===== src/rtl/intersection_scheduler.sv =====
// intersection_scheduler: round-robin owner of a shared intersection for two traffic lights; define PED_EXTEND_EN to lengthen service after a pedestrian request
module intersection_scheduler #(
  parameter int WIDTH   = 16,
  parameter int T_SERVE = 500,
  parameter int T_CLEAR = 50,
  parameter int T_PED   = 200
) (
  input  logic clk50m,
  input  logic rst_n,
  input  logic night,
  input  logic req_a,
  input  logic req_b,
  input  logic ped_a,
  input  logic ped_b,
  output logic start_a,
  output logic start_b,
  output logic night_o,
  output logic active_a,
  output logic active_b,
  output logic clear
);
  typedef enum logic [2:0] {IDLE, SERVE_A, SERVE_B, CLEAR, NIGHT} state_t;
  localparam logic [WIDTH-1:0] LD_SERVE = WIDTH'(T_SERVE - 1);
  localparam logic [WIDTH-1:0] LD_PED   = WIDTH'(T_SERVE + T_PED - 1);
  localparam logic [WIDTH-1:0] LD_CLEAR = WIDTH'(T_CLEAR - 1);
  state_t state;
  logic [WIDTH-1:0] timer;
  logic pend_a, pend_b, ped_pend_a, ped_pend_b, last_a, ped_in_a, ped_in_b, go_a;
`ifdef PED_EXTEND_EN
  assign ped_in_a = ped_a;
  assign ped_in_b = ped_b;
`else
  assign ped_in_a = 1'b0;
  assign ped_in_b = 1'b0;
`endif
  assign go_a = pend_a & (~pend_b | ~last_a);
  // Request latching, grant arbitration and service/clearance timing
  always_ff @(posedge clk50m) begin
    if (!rst_n) begin
      state      <= IDLE;
      timer      <= '0;
      {start_a, start_b, night_o, active_a, active_b, clear} <= '0;
      {pend_a, pend_b, ped_pend_a, ped_pend_b} <= '0;
      last_a     <= 1'b0;
    end else begin
      start_a    <= 1'b0;
      start_b    <= 1'b0;
      pend_a     <= pend_a | req_a | ped_a;
      pend_b     <= pend_b | req_b | ped_b;
      ped_pend_a <= ped_pend_a | ped_in_a;
      ped_pend_b <= ped_pend_b | ped_in_b;
      case (state)
        IDLE: begin
          if (night) begin
            state   <= NIGHT;
            night_o <= 1'b1;
            {pend_a, pend_b, ped_pend_a, ped_pend_b} <= '0;
          end else if (go_a) begin
            state      <= SERVE_A;
            start_a    <= 1'b1;
            active_a   <= 1'b1;
            pend_a     <= 1'b0;
            ped_pend_a <= 1'b0;
            timer      <= ped_pend_a ? LD_PED : LD_SERVE;
          end else if (pend_b) begin
            state      <= SERVE_B;
            start_b    <= 1'b1;
            active_b   <= 1'b1;
            pend_b     <= 1'b0;
            ped_pend_b <= 1'b0;
            timer      <= ped_pend_b ? LD_PED : LD_SERVE;
          end
        end
        SERVE_A: begin
          pend_a     <= 1'b0;
          ped_pend_a <= 1'b0;
          if (timer == '0) begin
            state    <= CLEAR;
            active_a <= 1'b0;
            clear    <= 1'b1;
            timer    <= LD_CLEAR;
            last_a   <= 1'b1;
          end else
            timer <= timer - 1'b1;
        end
        SERVE_B: begin
          pend_b     <= 1'b0;
          ped_pend_b <= 1'b0;
          if (timer == '0) begin
            state    <= CLEAR;
            active_b <= 1'b0;
            clear    <= 1'b1;
            timer    <= LD_CLEAR;
            last_a   <= 1'b0;
          end else
            timer <= timer - 1'b1;
        end
        CLEAR: begin
          if (timer == '0) begin
            state <= IDLE;
            clear <= 1'b0;
          end else
            timer <= timer - 1'b1;
        end
        NIGHT: begin
          {pend_a, pend_b, ped_pend_a, ped_pend_b} <= '0;
          if (!night) begin
            state   <= IDLE;
            night_o <= 1'b0;
          end
        end
        default: state <= IDLE;
      endcase
    end
  end
endmodule


===== config.mk =====
export PLATFORM = asap7
export DESIGN_NAME = intersection_scheduler
export DESIGN_NICKNAME = d
export VERILOG_FILES = /design/src/rtl/intersection_scheduler.sv
export SDC_FILE = /design/constraint.sdc
export NUM_CORES = 1
export LEC_CHECK = 0
export BUFFER_PORTS_ARGS = -buffer_cell BUFx4_ASAP7_75t_R
export CAP_MARGIN = 20
export CORE_MARGIN = 1
export CORE_UTILIZATION = 51
export CORNER = BC
export CTS_CLUSTER_SIZE = 16
export DETAILED_ROUTE_END_ITERATION = 10
export PLACE_DENSITY = 0.76
export SYNTH_ARGS = -nofsm -noshare
export SYNTH_HDL_FRONTEND = slang
export SYNTH_SLANG_ARGS = --single-unit

===== constraint.sdc =====
# times in ps, capacitances in fF
create_clock -name clk50m -period 170 [get_ports clk50m]
set_input_delay 17 -clock clk50m [delete_from_list [all_inputs] [get_ports clk50m]]
set_output_delay 17 -clock clk50m [all_outputs]
set_load 0.5 [all_outputs]

Word-level counts from Yosys, hierarchy flattened
Index checks and enable logic that the tools add are counted.
{ "totals": {"regBits": 30, "in_bits": 7, "out_inout_bits": 6, "word_cells": 113} }
{ "classes": {"n_addsub": 1, "eq_ne": 20, "n_mux": 45, "n_bitwise": 10, "n_reduce_logical": 24} }
{ "ops": {"columns": ["cell", "n"], "rows": [
  ["16-bit two-way mux", 5],
  ["16-bit case mux with 3 select lines", 1],
  ["1-bit two-way mux", 21],
  ["10-bit two-way mux", 2],
  ["2-bit != test, second input constant", 10],
  ["3-bit two-way mux", 6],
  ["1-bit case mux with 2 select lines", 9],
  ["16-bit logical NOT", 1],
  ["16-bit by 1-bit subtractor with 16-bit output, second input constant", 1],
  ["2-bit nonzero test", 7],
  ["3-bit != test, second input constant", 4],
  ["3-bit case mux with 4 select lines", 1],
  ["3-bit AND reduction", 4],
  ["4-bit AND reduction", 3],
  ["3-bit by 2-bit equality test with 1-bit output, second input constant", 2],
  ["2-bit OR reduction", 3],
  ["1-bit bitwise OR", 5],
  ["5-bit AND reduction", 1],
  ["4-bit != test, second input constant", 1],
  ["1-bit NOT", 4],
  ["4-bit OR reduction", 1],
  ["3-bit by 1-bit equality test with 1-bit output, second input constant", 1],
  ["3-bit equality test, second input constant", 1],
  ["3-bit logical NOT", 1],
  ["5 further kinds", 5]
]} }

Logic depth before layout (Yosys ltp)
Gate-level depths: netlist (run 1).
{ "depth": {"ltp_word": 6, "mapped_depth": 7} }

Worst setup path before layout (run 1)
Ideal clock, no wire load.
{ "synth_timing": {"path_kind": "register to register", "start": "register timer[0]", "end": "register timer[15]", "setup_time_ps": 15.2, "arrival_ps": 177.3, "slack_ps": -22.5, "path_stages_with_launch": 7, "n_path_buf": 1, "synth_period_minus_slack_ps": 192.5, "cell_sequence": "DFFHQNx1 > AND5x2 > AND3x4 > AOI21x1 > BUFx6f > NAND2x2 > AND3x2"} }
{ "synth_between": {"elab_chain_len": 3, "word_cells_on_any_way": 7, "cone_classes": "add/sub (1); eq/ne (1); mux (3); reduce/logical (2)"} }
{ "synth_lines": {"columns": ["element", "line_no", "rtl"], "rows": [
  ["from (decl)", "27", "logic [WIDTH-1:0] timer;"],
  ["from (signal assigned)", "64", "timer <= ped_pend_a ? LD_PED : LD_SERVE;"],
  ["from (signal assigned)", "71", "timer <= ped_pend_b ? LD_PED : LD_SERVE;"],
  ["from (signal assigned)", "84", "timer <= timer - 1'b1;"],
  ["16-bit by 1-bit subtractor with 16-bit output or 16-bit logical NOT (tied branches)", null, null],
  ["16-bit two-way mux (tied with other cells)", "77, 89", null],
  ["16-bit case mux with 3 select lines or 4-bit AND reduction (tied branches)", null, null]
]} }
Parallel ways exist; a longest one is shown, timed or not. The select of a mux whose other input is x is not followed.
A chain may end at the register's enable or synchronous reset.

Worst setup path after layout (run 1)
{ "layout_timing": {"start": "register timer[2]", "end": "register timer[14]"} }
The elaborated chain is that of the path after synthesis.

==> reports/qor.txt, run 1 <==
CTS Root Cell: BUFx2
DIE WIDTH: 8.87 µm
Area Growth Syn to Fin: 36.3%
Post-route DRC: 0
CTS tree: done
hold path startpoint: rst_n
synthesized instance count: 189
HP Class: input pin to flop
Overflow after GRT: 0
H-Tree Depth: 1
Critical Path Max Stage Delay: 47 ps
Cell Chain, Critical Path: AND5x2 > AND3x4 > AND4x2 > XNOR2x2 > AND3x2
routed vias: 2025
die height: 8.87 µm
RSZ-0062 raised after global routing: yes
post-route cell area: 32.8 µm²
ys flop type: DFFHQNx1
endpoints failing hold: 0
drt first pass iters: 2
max_slew headroom: 78.4%
DR iter-0 viols: 15
post-layout net count: 265
largest net degree at the start of global routing: 25
Clk pin slew, worst setup/hold paths: 39 ps
sequential share of the synthesized area: 33.9%
Crit Path Class: flop to flop
Crit path buffers/inverters: 0
Ports: 13
Clk Latency, worst-skew pair: 41 ps
syn_area_per_cell: 0.127 µm²
Max VDD drop: 16.8 mV
Worst-Margin Slew: 69.3 ps
Synth warnings: 1
CTS Buf Count: 3
die area: 78.7 µm²
Final ANT Viol Nets: 0
TritonCTS Sinks: 28
Leakage: 24.4 nW
vias in the first global route: 1899
initial core utilization: 52.4%
Final Slew Violations: 0
Max Buffers Root-to-Sink: 2
final WL: 521 µm
Fillers: 231
FF+latch count, synth: 28
count leader, synth: DFFHQNx1
FF+latch area: 8.21 µm²
fraction of registers with async set/reset: 0%
Placement Cell Area: 30.3 µm²
PwrDens: 72400 nW/µm²
synthesized cell area: 24.1 µm²
Worst setup EP type: flop
first-pass GRT wire length: 855 µm
Critical Path AT: 215 ps
worst setup margin: -12.3 ps
fmax: 5480 MHz
max cap viols: 0
fin crit share: 107%
Tmin final: 182 ps
FF-to-FF path depth: 5
Hold EP: pend_b
wire per inst: 1.70 µm
Ant. Diodes: 0
failing checks: setup timing
CP Launch Point: timer[2]
core area: 45.9 µm²
slowest CP cell: DFFHQNx1
RR Startpoint: timer[2]
Placer Congestion: 0.546
Top delay family on crit path: simple AND/OR/NAND/NOR gates
Area contributors post-synth: DFFHQNx1 (34%), AO21x1 (6.9%), AND3x1 (6.2%), OA21x2 (5.5%), AOI21x1 (4.4%)
synth cell count leaders: DFFHQNx1 (28), AO21x1 (19), INVx1 (19)
r2r setup slk: -12 ps
Final setup viols: 20
CP max FO: 6
Multi-input gate area: 15.2 µm²
R2R Path End: timer[14]
Post-CTS Hold Fix Bufs: 0
Cell Rows: 25
Post-Route Skew: 6.54 ps
worst hold stages: 2
post-synth top area cell: DFFHQNx1
share of cells above drive strength 1: 52.5%
Yosys top cell area share: 33.9%
GRT Total Usage: 8.46%
outcome: finished with violations
Netlist cell types: 36
worst slack, placed: -13.6 ps
PortBufs: 12
vias per cell: 6.60
CP startpoint kind: flop
syn_nets: 196
DP HPWL: 379 µm
CP required: 203 ps
==> how the worst max path moves through the flow <==
stage | endpoint | slack (ps) | cells past startpoint
floorplan | timer[15] | -19 | 6
global placement | timer[7] | -11 | 6
detailed placement | timer[14] | -14 | 5
CTS | timer[4] | -12 | 6
global route | timer[4] | -17 | 6
finish | timer[14] | -12 | 5
==> layout by cell type (no fill, tap or decap), types with 2 or more instances in the layout <==
cell | netlist | routed
AND3x1 | 17 | 11
AND5x1 | 3 | 2
AND4x1 | 5 | 5
AND2x2 | 11 | 11
NAND2x2 | 1 | 4
AO32x1 | 3 | 3
NAND2x1 | 10 | 7
XOR2x2 | 2 | 2
AND3x2 | 2 | 5
AND3x4 | 1 | 4
AND5x2 | 2 | 3
BUFx2 | 5 | 3
OA211x2 | 3 | 3
OR3x1 | 3 | 3
OR2x2 | 2 | 2
AND4x2 | 5 | 5
BUFx3 | 1 | 51
NOR2x1 | 5 | 6
BUFx6f | 2 | 8
OAI21x1 | 5 | 5
DFFHQNx1 | 28 | 25
DFFHQNx2 | 0 | 3
AO221x1 | 2 | 2
AO21x1 | 19 | 18
AOI211x1 | 2 | 2
AOI21x1 | 9 | 9
INVx1 | 19 | 19
BUFx4 | 0 | 12
OA21x2 | 13 | 13
==> metrics by stage <==
step	hold WS (ps)	instances	power [mW]	util, %	TNS [ps]
2_1_floorplan	16.5	189	1.57	-	-242
3_3_place_gp	40.5	291	1.99	66.0	-130
3_5_place_dp	40.4	291	2.01	66.0	-184
4_1_cts	3.79	304	2.25	69.8	-147
5_1_grt	1.50	307	2.44	71.5	-241
6_report	3.25	307	2.38	71.5	-156
==> sequential cells by signal, summed over array words and instances, names as in the netlist <==
name / flops
start_b: 1
state: 3
active_b: 1
pend_a: 1
start_a: 1
clear: 1
active_a: 1
timer: 16
pend_b: 1
night_o: 1
last_a: 1
==> power breakdown <==
group / switching, mW / internal [mW] / leakage, nW
sequential: 0.0626 / 0.402 / 4.70
clock: 0.0789 / 0.0280 / 0.179
combinational: 0.783 / 1.02 / 19.5
total: 0.925 / 1.45 / 24.4
==> routing by layer <==
| layer | vias up | global-route usage, % | routed length [µm] |
|---|---|---|---|
| M1 | 812 | - | - |
| M2 | 1083 | 19.1 | 202 |
| M3 | 110 | 18.0 | 264 |
| M4 | 18 | 1.32 | 40 |
| M5 | 2 | 2.27 | 13 |
| M6 | 0 | 0 | 0 |
| M7 | - | 0 | 0 |
==> layout make-up <==
cell class | count | area share, %
Clock buffer | 3 | 0.666
Clock inverter | 1 | 0.222
Inverter | 19 | 2.53
Multi-Input combinational cell | 135 | 46.2
Sequential cell | 28 | 25.0
Tap cell | 50 | 4.44
Timing Repair Buffer | 71 | 20.9
==> what timing repair did <==
action | CTS | global route
setup endpoints to repair | 22 | 22
hold endpoints to repair | 0 | 0
resized for setup | 10 | 8
setup buffers | 8 | 3
cloned | 1 | 0
pin swaps | 19 | 13
==> cell families (layout without fill, tap and decap cells) <==
logic type | Yosys count | after routing | share of synthesized area (%)
AO/OA/AOI/OAI | 57 | 57 | 25.4
flip-flops | 28 | 28 | 33.9
buffers and inverters | 27 | 94 | 6.54
AND/OR/NAND/NOR | 73 | 74 | 31.4
XOR/XNOR | 4 | 4 | 2.73
Power figures use the tool's default switching activity.
==> inputs of run 2 (changes only) <==
--- a/config.mk
+++ b/config.mk
@@ -7,6 +7,7 @@
 export LEC_CHECK = 0
 export BUFFER_PORTS_ARGS = -buffer_cell BUFx4_ASAP7_75t_R
 export CAP_MARGIN = 20
+export CORE_ASPECT_RATIO = 0.75
 export CORE_MARGIN = 1
 export CORE_UTILIZATION = 51
 export CORNER = BC
==> constraint.sdc (replaced) <==
# times in ps, capacitances in fF
create_clock -name clk50m -period 170 [get_ports clk50m]
set_input_delay 17 -clock clk50m [delete_from_list [all_inputs] [get_ports clk50m]]
set_output_delay 17 -clock clk50m [all_outputs]
set_load 1 [all_outputs]
==> run 2 against run 1 <==
  * The run still ends with setup timing unresolved
  * Critical path type unchanged
  * Cell count fell by 3.6%
  * Non-clock buffer count fell by 3
  * First-iteration DRC count rose by 60%
  * Largest cell class unchanged
  * Power fell by 4.2%
==> reports/qor.txt, run 2 (synthesized netlist as in run 1, its figures left out) <==
Cell Rows: 21 (-16%)
hold path startpoint: rst_n
Leakage: 23.7 nW (-2.6%)
routed vias: 2019 (-0.30%)
Final ANT Viol Nets: 0 (unchanged)
Clk pin slew, worst setup/hold paths: 35 ps (-4 ps)
Final setup viols: 21 (+5.0%)
Multi-input gate area: 14.9 µm² (-1.9%)
Fillers: 226 (-2.2%)
Critical Path AT: 212 ps (-3 ps)
most frequent cells in the layout: BUFx3 (50), DFFHQNx1 (26), INVx1 (19)
Placer Congestion: 0.562 (+2.9%)
Hold EP: pend_b
worst slack, placed: -15.3 ps (-1.72 ps)
total negative setup slack: -210 ps (-54.0 ps)
Max VDD drop: 21.0 mV (+25%)
outcome: finished with violations
FF+latch area: 8.19 µm² (-0.18%)
CTS Buf Count: 3 (unchanged)
Worst-Margin Slew: 69.0 ps (-0.235 ps)
Area Growth Syn to Fin: 32.5%
Post-Route Skew: 4.54 ps (-2.01 ps)
GRT Total Usage: 8.54% (+0.082 points)
Ports: 13 (unchanged)
Worst setup EP type: flop
CP startpoint kind: flop
PortBufs: 12 (unchanged)
M3 wire len: 252 µm (-4.5%)
TritonCTS Sinks: 28 (unchanged)
share of cells above drive strength 1: 50.0% (-2.5 points)
RSZ-0062 raised after global routing: yes
routed wl M4: 49 µm (+23%)
WL M2: 207 µm (+2.5%)
core area: 44.7 µm² (-2.7%)
commonest non-fill, non-tap cell in the layout: BUFx3
Finished Core Util: 71.4% (-0.097 points)
worst hold stages: 2 (unchanged)
Overflow after GRT: 0 (unchanged)
final WL: 520 µm (-0.19%)
max cap viols: 0 (unchanged)
die area: 78.9 µm² (+0.35%)
DP HPWL: 386 µm (+1.8%)
HP Class: input pin to flop
fin crit share: 109% (+2.2 points)
first-pass GRT wire length: 844 µm (-1.3%)
post-route cell area: 31.9 µm² (-2.8%)
max_slew headroom: 78.4% (about the same)
Ant. Diodes: 0 (unchanged)
initial core utilization: 53.8% (+1.4 points)
CP max FO: 6 (unchanged)
Largest regs: timer x16, state x3
PwrDens: 71400 nW/µm² (-1.5%)
Final Slew Violations: 0 (unchanged)
CP required: 196 ps (-7 ps)
max FFs per register: 16 (unchanged)
Placement Cell Area: 30.4 µm² (+0.38%)
vias in the first global route: 1892 (-0.37%)
fmax: 5370 MHz (-2.0%)
Max Buffers Root-to-Sink: 2 (unchanged)
FF-to-FF path depth: 6 (+1)
Tmin final: 186 ps (+3.80 ps)
drt first pass iters: 4 (+2)
Clk Latency, worst-skew pair: 39 ps (-2 ps)
Largest Register: timer
post-layout net count: 262 (-1.1%)
CTS tree: done
DIE WIDTH: 9.93 µm (+12%)
RR Startpoint: timer[0]
Crit Path Class: flop to flop
CTS Root Cell: BUFx2
DR iter-0 viols: 24 (+9)
Post-route DRC: 0 (unchanged)
die height: 7.95 µm (-10%)
largest net degree at the start of global routing: 25 (unchanged)
R2R Path End: timer[9]
failing checks: setup timing
vias per cell: 6.82 (+3.4%)
worst setup margin: -16.1 ps (-3.80 ps)
endpoints failing hold: 0 (unchanged)
r2r setup slk: -16 ps (-4 ps)
wire per inst: 1.76 µm (+3.5%)
H-Tree Depth: 1 (unchanged)
run 2: cell count changes in the layout (fill, tap and decap cells not counted), sizes merged:
cell and change:
INV -1, BUF -2
run 2: worst max path at each step:
stage                        start   endpoint  slack, ps
after floorplan           timer[3]  timer[15]        -19
after global placement    timer[1]   timer[7]        -14
after detailed placement  timer[1]   timer[7]        -15
after CTS                 timer[0]   timer[9]        -13
after global routing      timer[0]  timer[15]        -19
final                     timer[0]   timer[9]        -16
run 2: cell type report:
| class | count | share of cell area [%] |
|---|---|---|
| Clock buffer | 4 | 0.914 |
| Inverter | 19 | 2.61 |
| Multi-Input combinational cell | 135 | 46.7 |
| Sequential cell | 28 | 25.7 |
| Tap cell | 42 | 3.84 |
| Timing Repair Buffer | 68 | 20.3 |
run 2: power by group:
group | internal, mW | total (mW) | switching (mW) | leakage (nW)
Clock | 0.0318 | 0.106 | 0.0742 | 0.174
Sequential | 0.401 | 0.460 | 0.0589 | 4.66
Combinational | 0.949 | 1.71 | 0.763 | 18.9
run 2: repair_timing:
item,CTS,global route
cloned,1,0
gates resized for setup,7,1
pin swaps,18,10
endpoints found under the setup margin,23,22
hold endpoints to repair,0,0
hold buffers,0,0
setup buffers,5,1
run 2: worst max-delay path, cell delays in order, from the launching register on:
cell      delay, ps
DFFHQNx2         53
AND5x2           30
AND3x4           25
AOI21x1          17
BUFx6f           21
AO21x1           18
AOI21x1           9
run 2: through the flow:
step / power (mW) / instances / hold WS, ps
2_1_floorplan: 1.57 / 189 / 16.5
3_3_place_gp: 2.03 / 285 / 40.3
3_5_place_dp: 2.05 / 285 / 41.3
4_1_cts: 2.25 / 295 / 5.03
5_1_grt: 2.34 / 296 / 5.80
6_report: 2.28 / 296 / 5.31
run 2: routing by layer:
metal  track usage (%)  up-vias  share of wire (%)
M1                   -      806                  -
M2                18.5     1089                 40
M3                18.7      109                 48
M4                2.36       15                9.4
M5                1.66        0                1.9
M6                   0        0                  0
M7                   0        -                  0
==> inputs of run 3 (changes only) <==
--- a/config.mk
+++ b/config.mk
@@ -13,6 +13,7 @@
 export CORNER = BC
 export CTS_CLUSTER_SIZE = 16
 export DETAILED_ROUTE_END_ITERATION = 10
+export MAX_ROUTING_LAYER = M5
 export PLACE_DENSITY = 0.76
 export SYNTH_ARGS = -nofsm -noshare
 export SYNTH_HDL_FRONTEND = slang
==> run 3 against run 2 <==
  * The run still ends with setup timing unresolved
  * Global-route usage rose by 2.7 points
  * Largest power group unchanged
  * Via count grew 1.4%
  * Die area unchanged
==> reports/qor.txt, run 3 (synthesized netlist as in run 1, its figures left out) <==
commonest non-fill, non-tap cell in the layout: BUFx3
hold path startpoint: rst_n
RR Startpoint: timer[2]
max_slew headroom: 87.0% (+8.5 points)
fmax: 5440 MHz (+1.3%)
CTS tree: done
routed vias: 2048 (+1.4%)
largest net degree at the start of global routing: 25 (unchanged)
vias in the first global route: 1909 (+0.90%)
Largest regs: timer x16, state x3
r2r setup slk: -14 ps (+2 ps)
R2R Path End: timer[8]
Reg power frac: 19.6% (-0.6 points)
Post-Route Skew: 5.05 ps (+0.517 ps)
Final ANT Viol Nets: 0 (unchanged)
first-pass GRT wire length: 858 µm (+1.7%)
endpoints failing hold: 0 (unchanged)
Critical Path AT: 221 ps (+9 ps)
Cell Rows: 21 (unchanged)
Ant. Diodes: 0 (unchanged)
Final setup viols: 20 (-4.8%)
die area: 78.9 µm² (unchanged)
Critical Path End: timer[8]
max cap viols: 0 (unchanged)
CP max FO: 5 (-1)
CTS Buf Count: 3 (unchanged)
Sw Ratio: 39.5% (+0.17 points)
CP startpoint kind: flop
Clk Latency, worst-skew pair: 40 ps (about the same)
max FFs per register: 16 (unchanged)
Max Buffers Root-to-Sink: 2 (unchanged)
Worst-Margin Slew: 41.7 ps (-27.4 ps)
Net Sw Power: 0.927 mW (+3.5%)
DIE WIDTH: 9.93 µm (unchanged)
Power Internal: 1.42 mW (+2.7%)
drt first pass iters: 2 (-2)
RSZ-0062 raised after global routing: yes
wire per inst: 1.83 µm (+4.0%)
most frequent cells in the layout: BUFx3 (54), DFFHQNx1 (26), INVx1 (19)
Tmin final: 184 ps (-2.39 ps)
Clk pin slew, worst setup/hold paths: 36 ps (about the same)
outcome: finished with violations
Final Slew Violations: 0 (unchanged)
Max VDD drop: 21.7 mV (+3.3%)
final std cells w/o fill: 300 (+1.4%)
vias per cell: 6.83 (about the same)
initial core utilization: 53.8% (unchanged)
power share of the clock group: 4.6% (about the same)
TritonCTS Sinks: 28 (unchanged)
Ports: 13 (unchanged)
failing checks: setup timing
post-route cell area: 32.6 µm² (+2.1%)
CP Launch Point: timer[2]
core area: 44.7 µm² (unchanged)
Comb power frac: 75.8% (+0.6 points)
Inst Count DP: 286 (+0.35%)
final WL: 548 µm (+5.4%)
DR iter-0 viols: 24 (unchanged)
Largest Register: timer
Post-CTS Hold Fix Bufs: 0 (unchanged)
H-Tree Depth: 1 (unchanged)
HP Class: input pin to flop
PwrDens: 72000 nW/µm² (+0.87%)
PortBufs: 12 (unchanged)
Post-route DRC: 0 (unchanged)
Worst setup EP type: flop
Placement Cell Area: 30.5 µm² (+0.29%)
post-layout net count: 266 (+1.5%)
total negative setup slack: -178 ps (+32.6 ps)
DP HPWL: 388 µm (+0.52%)
Crit Path Class: flop to flop
Overflow after GRT: 0 (unchanged)
worst setup margin: -13.7 ps (+2.39 ps)
GRT Total Usage: 11.3% (+2.7 points)
CTS Root Cell: BUFx2
Placer Congestion: 0.634 (+13%)
CP required: 208 ps (+12 ps)
FF-to-FF path depth: 6 (unchanged)
share of cells above drive strength 1: 51.9% (+1.9 points)
Area Growth Syn to Fin: 35.4%
fin crit share: 108% (-1.4 points)
Leakage: 24.5 nW (+3.3%)
die height: 7.95 µm (unchanged)
[run 3: repair_timing]
action                                  in CTS  in global routing
pin swaps                                   20                  9
setup buffers                                7                  2
gates cloned                                 0                  1
hold endpoints to repair                     0                  0
gates resized for setup                      8                  5
endpoints found under the setup margin      22                 24
[run 3: how the worst min path moves through the flow]
stage                to  slack (ps)  cells past startpoint
2_1_floorplan  state[2]          16                      1
3_3_place_gp   active_a          40                      1
3_5_place_dp   active_a          41                      1
4_1_cts          pend_b           5                      2
5_1_grt          pend_b           4                      2
6_report       state[2]           5                      2
[run 3: final cells by class]
cell class | count | area [µm²]
Inverter | 19 | 0.831
Tap cell | 42 | 1.22
Fill cell | 237 | 12.1
Multi-Input combinational cell | 135 | 15.2
Timing Repair Buffer | 72 | 6.82
Clock buffer | 4 | 0.292
Sequential cell | 28 | 8.19
[run 3: power by group through the flow]
stage | clock network [mW] | registers [mW] | logic (mW)
detailed placement | 0 | 0.471 | 1.59
floorplan | 0 | 0.491 | 1.08
global placement | 0 | 0.468 | 1.57
global route | 0.115 | 0.465 | 1.83
CTS | 0.108 | 0.460 | 1.71
finish | 0.107 | 0.460 | 1.78
[run 3: layer usage]
metal	up-vias	wire (µm)	global-route usage, %
M1	814	-	-
M2	1097	215	19.0
M3	124	274	18.5
M4	13	47	2.36
M5	0	10	1.84
M6	0	0	-
M7	-	0	-
[run 3: metrics by stage]
step	worst slack (ps)	total power, mW	hold slack, ps	utilization (%)
floorplan	-19.2	1.57	16.5	-
global placement	-16.3	2.03	40.2	68.3
detailed placement	-17.0	2.06	40.9	68.3
CTS	-11.4	2.28	5.16	71.8
global route	-17.0	2.41	4.07	72.9
finish	-13.7	2.35	4.83	72.9
[run 3: critical path, stage by stage, from the launching register on]
cell	delay (ps)
DFFHQNx1	47
AND5x2	35
AND4x2	38
BUFx3	19
NAND2x2	7
AO21x1	14
AO32x1	21
